===== src/rtl/framebuf_scan_ctrl.sv =====
`default_nettype none
// ============================================================================
// Module   : framebuf_scan_ctrl
// Purpose  : Scan-out sequencer for a double-buffered voxel frame buffer.
//            It reads one bank layer by layer and serialises each word to the
//            LED column chain, then drives blanking, latch and layer select.
// Options  : FRAMEBUF_SCAN_DIM_PWM_EN adds a brightness input that
//            PWM-dims led_oe_n.
// Revision : 1.0 - initial release
// ============================================================================
module framebuf_scan_ctrl #(
  parameter int ADDR_W          = 13,
  parameter int DATA_W          = 16,
  parameter int NUM_LAYERS      = 16,
  parameter int WORDS_PER_LAYER = 256,
  parameter int SCLK_DIV        = 4,
  parameter int BLANK_CYCLES    = 64
) (
`ifdef FRAMEBUF_SCAN_DIM_PWM_EN
  input  logic [7:0]                      brightness,
`endif
  input  logic                            clk,
  input  logic                            reset_n,
  input  logic                            enable,
  output logic [ADDR_W-1:0]               mem_address,
  output logic                            mem_chipselect,
  input  logic [DATA_W-1:0]               mem_readdata,
  input  logic                            swap_req,
  output logic                            swap_ack,
  output logic                            front_bank,
  output logic                            led_sclk,
  output logic                            led_sdata,
  output logic                            led_latch,
  output logic                            led_oe_n,
  output logic [$clog2(NUM_LAYERS)-1:0]   layer_sel,
  output logic                            frame_done
);

  localparam int c_LAYER_W = $clog2(NUM_LAYERS);
  localparam int c_WORD_W  = $clog2(WORDS_PER_LAYER);
  localparam int c_BIT_W   = $clog2(DATA_W);
  localparam int c_DIV_W   = (SCLK_DIV > 1) ? $clog2(SCLK_DIV) : 1;
  localparam int c_BLANK_W = (BLANK_CYCLES > 1) ? $clog2(BLANK_CYCLES) : 1;

  localparam logic [c_LAYER_W-1:0] c_LAYER_LAST = c_LAYER_W'(NUM_LAYERS - 1);
  localparam logic [c_WORD_W-1:0]  c_WORD_LAST  = c_WORD_W'(WORDS_PER_LAYER - 1);
  localparam logic [c_BIT_W-1:0]   c_BIT_LAST   = c_BIT_W'(DATA_W - 1);
  localparam logic [c_DIV_W-1:0]   c_DIV_LAST   = c_DIV_W'(SCLK_DIV - 1);
  localparam logic [c_BLANK_W-1:0] c_BLANK_LAST = c_BLANK_W'(BLANK_CYCLES - 1);

  localparam logic [2:0] c_IDLE      = 3'd0;
  localparam logic [2:0] c_FETCH     = 3'd1;
  localparam logic [2:0] c_CAPTURE   = 3'd2;
  localparam logic [2:0] c_SHIFT     = 3'd3;
  localparam logic [2:0] c_BLANK     = 3'd4;
  localparam logic [2:0] c_LATCH     = 3'd5;
  localparam logic [2:0] c_FRAME_END = 3'd6;

  logic [2:0]           r_state;
  logic [2:0]           w_next;
  logic                 r_front;
  logic [c_LAYER_W-1:0] r_layer;
  logic [c_LAYER_W-1:0] r_layer_sel;
  logic [c_WORD_W-1:0]  r_word;
  logic [DATA_W-1:0]    r_shreg;
  logic [c_BIT_W-1:0]   r_bit_cnt;
  logic [c_DIV_W-1:0]   r_div;
  logic                 r_sclk;
  logic [c_BLANK_W-1:0] r_blank;
  logic                 r_oe_n;

  logic w_div_wrap;
  logic w_word_last;
  logic w_layer_last;
  logic w_bit_done;
  logic w_blank_done;

  assign w_div_wrap   = (r_div == c_DIV_LAST);
  assign w_word_last  = (r_word == c_WORD_LAST);
  assign w_layer_last = (r_layer == c_LAYER_LAST);
  // Last bit ends on the falling sclk edge of bit 0.
  assign w_bit_done   = w_div_wrap && r_sclk && (r_bit_cnt == '0);
  assign w_blank_done = (r_blank == c_BLANK_LAST);

  always_ff @(posedge clk or negedge reset_n) begin
    if (!reset_n) begin
      r_state <= c_IDLE;
    end else begin
      r_state <= w_next;
    end
  end

  always_comb begin
    w_next = r_state;
    case (r_state)
      c_IDLE:      if (enable) w_next = c_FETCH;
      c_FETCH:     w_next = c_CAPTURE;
      c_CAPTURE:   w_next = c_SHIFT;
      c_SHIFT:     if (w_bit_done) w_next = w_word_last ? c_BLANK : c_FETCH;
      c_BLANK:     if (w_blank_done) w_next = c_LATCH;
      c_LATCH:     w_next = w_layer_last ? c_FRAME_END : c_FETCH;
      c_FRAME_END: w_next = enable ? c_FETCH : c_IDLE;
      default:     w_next = c_IDLE;
    endcase
  end

  always_comb begin
    mem_chipselect = (r_state == c_FETCH);
    led_latch      = (r_state == c_LATCH);
    frame_done     = (r_state == c_FRAME_END);
    swap_ack       = (r_state == c_FRAME_END) && swap_req;
  end

  always_ff @(posedge clk or negedge reset_n) begin
    if (!reset_n) begin
      r_front     <= 1'b0;
      r_layer     <= '0;
      r_layer_sel <= '0;
      r_word      <= '0;
      r_shreg     <= '0;
      r_bit_cnt   <= '0;
      r_div       <= '0;
      r_sclk      <= 1'b0;
      r_blank     <= '0;
      r_oe_n      <= 1'b1;
    end else begin
      r_blank <= '0;
      case (r_state)
        c_IDLE: begin
          r_layer <= '0;
          r_word  <= '0;
        end
        c_CAPTURE: begin
          r_shreg   <= mem_readdata;
          r_bit_cnt <= c_BIT_LAST;
          r_div     <= '0;
          r_sclk    <= 1'b0;
        end
        c_SHIFT: begin
          if (w_div_wrap) begin
            r_div  <= '0;
            r_sclk <= ~r_sclk;
            if (r_sclk) begin
              r_shreg   <= {r_shreg[DATA_W-2:0], 1'b0};
              r_bit_cnt <= r_bit_cnt - c_BIT_W'(1);
              if ((r_bit_cnt == '0) && !w_word_last) r_word <= r_word + c_WORD_W'(1);
            end
          end else begin
            r_div <= r_div + c_DIV_W'(1);
          end
        end
        c_BLANK: r_blank <= r_blank + c_BLANK_W'(1);
        c_LATCH: begin
          r_layer_sel <= r_layer;
          r_word      <= '0;
          if (!w_layer_last) r_layer <= r_layer + c_LAYER_W'(1);
        end
        c_FRAME_END: begin
          r_layer <= '0;
          if (swap_req) r_front <= ~r_front;
        end
        default: ;
      endcase

      // The latched layer stays lit while the next one shifts in.
      if ((w_next == c_BLANK) || (w_next == c_IDLE)) begin
        r_oe_n <= 1'b1;
      end else if (r_state == c_LATCH) begin
        r_oe_n <= 1'b0;
      end
    end
  end

  assign mem_address = {r_front, r_layer, r_word};
  assign front_bank  = r_front;
  assign led_sclk    = r_sclk;
  assign led_sdata   = r_shreg[DATA_W-1];
  assign layer_sel   = r_layer_sel;

`ifdef FRAMEBUF_SCAN_DIM_PWM_EN
  logic [7:0] r_pwm_cnt;
  logic [7:0] r_bright;

  always_ff @(posedge clk or negedge reset_n) begin
    if (!reset_n) begin
      r_pwm_cnt <= '0;
      r_bright  <= '0;
    end else begin
      r_pwm_cnt <= r_pwm_cnt + 8'd1;
      if (r_state == c_FRAME_END) r_bright <= brightness;
    end
  end

  assign led_oe_n = r_oe_n | (r_pwm_cnt >= r_bright);
`else
  assign led_oe_n = r_oe_n;
`endif

endmodule
`default_nettype wire


===== config.mk =====
export PLATFORM = ihp-sg13g2
export DESIGN_NAME = framebuf_scan_ctrl
export DESIGN_NICKNAME = d
export VERILOG_FILES = /design/src/rtl/framebuf_scan_ctrl.sv
export SDC_FILE = /design/constraint.sdc
export NUM_CORES = 1
export LEC_CHECK = 0
export BUFFER_PORTS_ARGS = -buffer_cell sg13g2_buf_4
export CORE_MARGIN = 35
export CORE_UTILIZATION = 39
export CTS_BUF_LIST = sg13g2_buf_8 sg13g2_buf_16
export DETAILED_ROUTE_END_ITERATION = 7
export HOLD_SLACK_MARGIN = 0.02
export PLACE_DENSITY = 0.58
export SLEW_MARGIN = 20
export SYNTH_ARGS = -nofsm -noshare
export SYNTH_HDL_FRONTEND = slang
export SYNTH_SLANG_ARGS = --single-unit
export TNS_END_PERCENT = 20

===== constraint.sdc =====
create_clock -name clk -period 3.75 [get_ports clk]
set_clock_uncertainty 0.1 [all_clocks]
set_input_delay 0.1875 -clock clk [delete_from_list [all_inputs] [get_ports clk]]
set_output_delay 0.1875 -clock clk [all_outputs]
set_load 0.02 [all_outputs]

---- Word-level counts from Yosys, hierarchy flattened ----
Cells that the tools add are included.
word-level totals
  register bits ........................... 50
  word-level logic and storage cells ...... 79
  bits of input ports ..................... 20
cells by class
  $add $sub $neg .......................... 5
  reduce and logical (&&, ||, !) cells .... 20
  muxes and demuxes ....................... 26
  bitwise operators ....................... 2
  equal/unequal tests ..................... 15
operators with widths
  kind                 count
  $mux 16              2
  $pmux 16 s2          1
  $mux 8               3
  $pmux 3 s7           1
  $pmux 4 s2           2
  $pmux 8 s2           1
  $mux 3               5
  $eq 3x3->1 const B   4
  $mux 4               3
  $add 8x1->8 const B  1
  $eq 8x8->1 const B   1
  $ne 2x2->1 const B   4
  $reduce_bool 2->1    4
  $add 6x1->6 const B  1
  $eq 3x2->1 const B   2
  $eq 6x6->1 const B   1
  $logic_not 3->1      2
  $mux 6               1
  $reduce_and 2->1     3
  $add 4x1->4 const B  1
  $eq 4x4->1 const B   1
  $logic_and 1x1->1    4
  $logic_not 4->1      1
  $mux 1               4
  other kinds (13)     15

---- Logic depth before layout (Yosys ltp) ----
Gate-level depths: netlist of run 1.
  word-level depth ........................ 8
  mapped depth ............................ 7
  depth with buffers taken out ............ 5

---- Least setup slack after synthesis of run 1 ----
Ideal clock, no wire load.
  kind .................................... reg-to-reg
  start point ............................. register r_sclk, in the netlist led_sclk
  end point ............................... register r_word[6]
  slack ................................... 2.438 ns
  cell stages (with the launch flop) ...... 6
  clock period less this slack ............ 1.312 ns
  arrival ................................. 1.093 ns
  cells stage by stage .................... dfrbpq_1 > nand3_1 > nor4_2 > nand3_1 > a21o_1 > a21o_1
between the ends
  word-level cells in the longest chain between the ends .. 2
RTL lines
  element                     RTL line  source
  from (decl)                 68        logic r_sclk;
  from (signal assigned)      142       r_sclk <= ~r_sclk;
  $ne 2x2->1 (no line)        n/a
  $reduce_and 4->1 (no line)  n/a
  to (signal assigned)        146       if ((r_bit_cnt == '0) && !w_word_last) r_word <= r_word + c_WORD_W'(1);
  to (decl)                   64        logic [c_WORD_W-1:0] r_word;
No other way between the ends.
A chain may end at the register's enable or synchronous reset.

---- Final worst setup path of run 1 ----
  start point ............................. register r_div[0]
  end point ............................... register r_shreg[12]
between the ends
  word-level cells in the longest chain between the ends .. 3
RTL lines
  element                     RTL line  source
  from (decl)                 67        logic [c_DIV_W-1:0] r_div;
  from (signal assigned)      149       r_div <= r_div + c_DIV_W'(1);
  $eq 2x2->1                  78        assign w_div_wrap = (r_div == c_DIV_LAST);
  $ne 2x2->1 (no line)        n/a
  $reduce_and 3->1 (no line)  n/a
  to (signal assigned)        134       r_shreg <= mem_readdata;
  to (signal assigned)        144       r_shreg <= {r_shreg[DATA_W-2:0], 1'b0};
  to (decl)                   65        logic [DATA_W-1:0] r_shreg;
No other way between the ends.

==> results of run 1 <==
[layer usage]
layer | vias to the layer above | global-route usage [%]
Metal5 | - | 0
Metal3 | 22 | 6.09
Metal4 | 0 | 0
Metal2 | 905 | 9.81
Metal1 | 1118 | -
[stage by stage]
step / hold WS (ns) / instance area, um2 / worst slack [ns]
floorplan: 0.162 / 4520 / 2.44
global placement: 0.173 / 5220 / 2.13
detailed placement: 0.178 / 5220 / 2.13
CTS: 0.0861 / 5470 / 2.13
global route: 0.0799 / 5470 / 1.98
finish: 0.0933 / 5470 / 2.10
[cells by family after synthesis]
family / synth area share, %
compound gates: 17.0
xor+xnor: 2.57
mux: 1.61
buf+inv: 3.97
simple gates: 20.7
flops: 54.2
[synthesized netlist by cell type (all sizes together) (5+ instances only)]
master	n	area (um2)
a21o	7	88.9
o21ai	35	318
nor2b	5	45.4
nor3	8	79.8
and2	18	163
nand2b	8	72.6
a21oi	30	278
nand3	12	109
xor2	5	72.6
dfrbpq	50	2450
buf	14	103
inv	14	76.2
a22oi	5	54.2
nand2	30	218
nor2	15	109
[path summary, 6_finish.rpt]
path | from | endpoint | slack [ns]
min in group clk | mem_readdata[0] | r_shreg[0]$_DFFE_PN0P_ | 0.09
worst max-delay path | r_div[0]$_DFFE_PN0P_ | r_shreg[12]$_DFFE_PN0P_ | 2.10
worst max register to register | r_div[0]$_DFFE_PN0P_ | r_shreg[12]$_DFFE_PN0P_ | 2.10
worst min register to register | r_shreg[1]$_DFFE_PN0P_ | r_shreg[1]$_DFFE_PN0P_ | 0.18
worst min-delay path | reset_n | r_blank[2]$_DFF_PN0_ | 0.09
max in group asynchronous | reset_n | r_layer[2]$_DFFE_PN0P_ | 2.65
[power by group through the flow]
stage / clock [uW] / combinational, uW / sequential, uW
after floorplan: 0 / 4.84 / 720
after global placement: 0 / 26.4 / 720
after detailed placement: 0 / 26.7 / 720
after CTS: 326 / 26.6 / 714
after global routing: 344 / 28.4 / 714
final: 317 / 25.9 / 714
[flip-flops by register name, summed over array words and instances (netlist names)]
register    cells
layer_sel       4
r_state         3
led_oe_n        1
r_blank         6
r_bit_cnt       4
r_shreg        16
front_bank      1
r_layer         4
led_sclk        1
r_word          8
r_div           2
[area by class of cell]
cell class	count	area (um2)
fillers	643	5510
flip-flops and latches	50	2450
multi-input cells	198	1890
repair buffers	67	806
clock buffers	9	212
inverters	14	76.2
clock inverters	6	32.7
[cells in the final DEF (no fill, tap or decap)]
master and n:
nor4_2 1, buf_4 44, and4_1 1, dfrbpq_1 50, a221oi_1 2, or2_1 1, o21ai_1 35, and2_1 18
a21oi_1 29, nand4_1 4, a22oi_1 5, and3_1 1, xnor2_1 3, or3_1 2, a21oi_2 1, nor2b_1 5
buf_8 9, nand2_1 30, a21o_1 7, nand2b_1 8, buf_1 23, inv_1 20, nand3_1 12, nor2_1 15
nor3_2 1, xor2_1 5, mux2_1 4, nor3_1 7, nor4_1 1
[critical path, stage by stage (launching register included)]
cell	delay, ns
dfrbpq_1	0.23
nand3_1	0.27
a21o_1	0.22
buf_1	0.16
buf_1	0.14
buf_1	0.12
buf_1	0.15
o21ai_1	0.13
==> results.yml, run 1 <==
run_status:
  status: "complete, no violations"
floorplanning:
  taps: 0
  die_w_um: 178
  num_io_pins: 45
  start_util_pct: 41.2
  die_h_um: 178
  row_count: 27
  dieArea_mm2: 0.0316
  core_mm2: 0.0110
setup_path:
  crit_path_max_fanout: 8
  cp_data_required_time_ns: 3.69
  worstSetupStartpointType: "flop"
  cp.arrival_ns: 1.59
  ff2ff_path_depth: 7
  path_class: "reg -> reg"
  cp-end-kind: "flop"
global_route:
  antenna_found_initial: 0
  grtUsageTotal_pct: 3.88
  grt_overflow: 0
  grt_start_max_net_pins: 9
  grt_pass1_wl_um: 13900
  grt_pass1_vias: 2148
detailed_routing:
  drc: 0
  routedWlPerCell_um: 25.8
  metal3_length_um: 3880
  drtPass1Iterations: 4
  top_layer_used: "Metal4"
  wl_um: 8870
  drtIter0Drc: 71
  wl_metal4_um: 65
  num_vias: 2045
  via_per_inst: 5.94
  drt-metal2-wl_um: 4920
  ant_nets: 0
yosys:
  synth-seq-cells: 50
  ys_seq_area_share_pct: 54.2
  syn_avg_cell_area_um2: 16.4
  netlist_area_mm2: 0.00452
  ys_types: 28
  ys.flop_type: "dfrbpq_1"
  synth_cells: 276
  synth_warnings: 1
  syn-num-nets: 296
placed_design:
  dpl.hpwl_um: 6920
  dp.cells: 329
  gp_congestion: 0.509
  port_buffers: 44
timing:
  drv_slew: 0
  finalCriticalPeriod_ns: 1.65
  drv_fanout: 0
  fin_crit_sh_pct: 43.9
  rsz0062_at_grt: "no"
  max_slew.worst_pin.slew_ns: 0.278
  fin_tns_setup_ns: 0
  hold_viol_final: 0
  setup_viol: 0
  fmax_mhz: 607
  max-slew-margin-rel_pct: 88.9
power:
  p_leak_uw: 0.376
  ir_worst_vdd_mv: 4.00
  switching_share_pct: 14.1
  intPower_uw: 907
  cellPowerDensity_mw_per_mm2: 193
  p_comb_share_pct: 2.5
  seq_power_share_pct: 67.5
  p_switching_uw: 149
  power_uw: 1060
  pwr-share-clk_pct: 30.0
clock_tree:
  cts.sinks: 50
  cts-root-buf: "buf_8"
  h-tree-depth: 3
  cts_resized: 0
  clkTransAtPathRegs_ns: 0.03
  ctsHoldBuffers: 0
  cts-buffers-inserted: 9
  cts_tree: "done"
  cts_setup_buffers: 0
  clk_latency_ns: 0.18
  cts_buffer_depth: 2
finish:
  fin_nets: 360
  postLayoutCoreUtil_pct: 49.8
  instances_no_fill: 344
  layout-area-overhead-vs-synth_pct: 21.0
  final_layout_size_suffix_gt1_share_pct: 16.3
  diodes: 0
flow_run:
  maxCapViolations: 0
hold_path:
  hold_path_class: "in -> async"
(Power assumes the default switching activity.)
==> inputs of run 2 (changes only) <==
--- a/config.mk
+++ b/config.mk
@@ -11,7 +11,7 @@
 export CTS_BUF_LIST = sg13g2_buf_8 sg13g2_buf_16
 export DETAILED_ROUTE_END_ITERATION = 7
 export HOLD_SLACK_MARGIN = 0.02
-export PLACE_DENSITY = 0.58
+export PLACE_DENSITY = 0.6
 export SLEW_MARGIN = 20
 export SYNTH_ARGS = -nofsm -noshare
 export SYNTH_HDL_FRONTEND = slang
==> constraint.sdc (replaced) <==
create_clock -name clk -period 1.4 [get_ports clk]
set_clock_uncertainty 0.1 [all_clocks]
set_input_delay 0.07 -clock clk [delete_from_list [all_inputs] [get_ports clk]]
set_output_delay 0.07 -clock clk [all_outputs]
set_load 0.02 [all_outputs]
==> results.yml, run 2 (synthesis gave the netlist of run 1 again) <==
finish:
  final_layout_size_suffix_gt1_share_pct: 16.6
  layout-area-overhead-vs-synth_pct: 29.4
  diodes: 0
  largest_register: "r_shreg"
  largest_register_ffs: 16
  nFillCells: 625
  final-seq-area_mm2: 0.00245
  multi_input_area_mm2: 0.00189
  final_cell_mix: "dfrbpq_1, buf_4, o21ai_1"
  reg_top3: "r_shreg (16), r_word (8), r_blank (6)"
  final_common_cell: "dfrbpq_1"
  fin_nets: 389
  stdcell_area_mm2: 0.00585
timing:
  hold_viol_final: 0
  max_slew.worst_pin.slew_ns: 0.292
  fin_crit_sh_pct: 93.0
  rsz0062_at_grt: "no"
  max-slew-margin-rel_pct: 88.3
  finalCriticalPeriod_ns: 1.30
  fin_tns_setup_ns: 0
  drv_fanout: 0
  drv_slew: 0
  setup_viol: 0
  fmax_mhz: 768
power:
  p_leak_uw: 0.358
  cellPowerDensity_mw_per_mm2: 488
  seq_power_share_pct: 67.1
  pwr-share-clk_pct: 29.4
  p_comb_share_pct: 3.5
  p_switching_uw: 395
  ir_worst_vdd_mv: 4.77
  switching_share_pct: 13.8
  intPower_uw: 2460
placed_design:
  dpl_cell_area_mm2: 0.00534
  dpl.hpwl_um: 7430
  port_buffers: 44
  gp_congestion: 0.496
floorplanning:
  core_mm2: 0.0110
  dieArea_mm2: 0.0316
  taps: 0
  start_util_pct: 41.2
  row_count: 27
  die_h_um: 178
  num_io_pins: 45
  die_w_um: 178
setup_path:
  cpMostUsedCell: "buf_1"
  worstSetupStartpointType: "flop"
  cp_slowest_cell: "dfrbpq_1"
  path_class: "reg -> reg"
  ff2ff_path_depth: 6
  cp-end-kind: "flop"
  cp_cell_sequence: "nand3_1 -> buf_1 -> a21o_1 -> buf_4 -> buf_1 -> o21ai_1"
  critPathMaxStageDelay_ns: 0.24
  crit_path_max_fanout: 8
  path_buf_inv: 3
  r2r_setup_slack_ns: 0.1
  cp.arrival_ns: 1.24
  crit-reg2reg-launch: "r_div[0]$_DFFE_PN0P_"
  regToRegEndpoint: "r_shreg[6]$_DFFE_PN0P_"
  crit_family: "buffers and inverters"
  cp_data_required_time_ns: 1.34
detailed_routing:
  routedWlPerCell_um: 25.4
  drtPass1Iterations: 4
  via_per_inst: 5.87
  ant_nets: 0
  wl_metal4_um: 137
  drtIter0Drc: 97
  num_vias: 2189
  drc: 0
  wl_um: 9490
  drt-metal2-wl_um: 5230
  metal3_length_um: 4110
global_route:
  grt_pass1_vias: 2279
  antenna_found_initial: 0
  grt_pass1_wl_um: 14700
  grt_start_max_net_pins: 9
  grtUsageTotal_pct: 4.12
  grt_overflow: 0
clock_tree:
  ctsHoldBuffers: 16
  cts_setup_buffers: 0
  cts_tree: "done"
  cts.sinks: 50
  clkTransAtPathRegs_ns: 0.03
  clk_latency_ns: 0.17
  cts-root-buf: "buf_8"
  cts_buffer_depth: 2
  cts-buffers-inserted: 9
  h-tree-depth: 3
  cts_resized: 0
hold_path:
  hp-start: "mem_readdata[6]"
  hold_path_class: "in -> reg"
  holdPathEnd: "r_shreg[6]$_DFFE_PN0P_"
  worstHoldPathCells: 3
flow_run:
  maxCapViolations: 0
run_status:
  status: "complete, no violations"
run 2: power by group through the flow:
stage / clock network, uW / registers (uW) / logic (uW)
after floorplan: 0 / 1930 / 12.9
after global placement: 0 / 1930 / 72.7
after detailed placement: 0 / 1930 / 73.7
after CTS: 862 / 1910 / 102
after global routing: 906 / 1910 / 110
final: 839 / 1910 / 101
run 2: worst max-delay path by stage:
stage	slack [ns]	to	depth (start not counted)	startpoint
after floorplan	0.09	r_word[6]$_DFFE_PN0P_	5	led_sclk$_DFFE_PN0P_
after global placement	0.15	r_shreg[12]$_DFFE_PN0P_	6	r_div[0]$_DFFE_PN0P_
after detailed placement	0.10	r_shreg[11]$_DFFE_PN0P_	6	r_div[0]$_DFFE_PN0P_
after CTS	0.11	r_shreg[6]$_DFFE_PN0P_	6	r_div[0]$_DFFE_PN0P_
after global routing	0.003	r_shreg[12]$_DFFE_PN0P_	6	r_div[0]$_DFFE_PN0P_
final	0.1	r_shreg[6]$_DFFE_PN0P_	6	r_div[0]$_DFFE_PN0P_
run 2: cell type report:
type	instances	area share, %
clock inverters	6	0.558
flip-flops and latches	50	41.9
inverters	14	1.30
repair buffers	96	20.3
multi-input cells	198	32.3
clock buffers	9	3.63
run 2: metal layers:
metal	part of all wire [%]	track usage, %	vias to the layer above
Metal5	0.074	0	-
Metal4	1.4	0	2
Metal3	43	6.53	24
Metal2	55	10.4	983
Metal1	-	-	1180
run 2: worst register-to-register path, stage by stage, from the launching register on:
cell,delay [ns]
dfrbpq_1,0.24
nand3_1,0.19
buf_1,0.14
a21o_1,0.15
buf_4,0.10
buf_1,0.13
o21ai_1,0.12
run 2: per-stage QoR:
stage | util [%] | power [uW] | hold WS, ns | std cells | worst slack, ns
after floorplan | - | 1940 | 0.0670 | 276 | 0.0883
after global routing | 53.3 | 2930 | 0.0692 | 373 | 0.00268
after global placement | 48.7 | 2000 | 0.159 | 342 | 0.149
after detailed placement | 48.7 | 2000 | 0.166 | 342 | 0.104
final | 53.3 | 2850 | 0.0499 | 373 | 0.0985
after CTS | 53.3 | 2880 | 0.0544 | 373 | 0.112
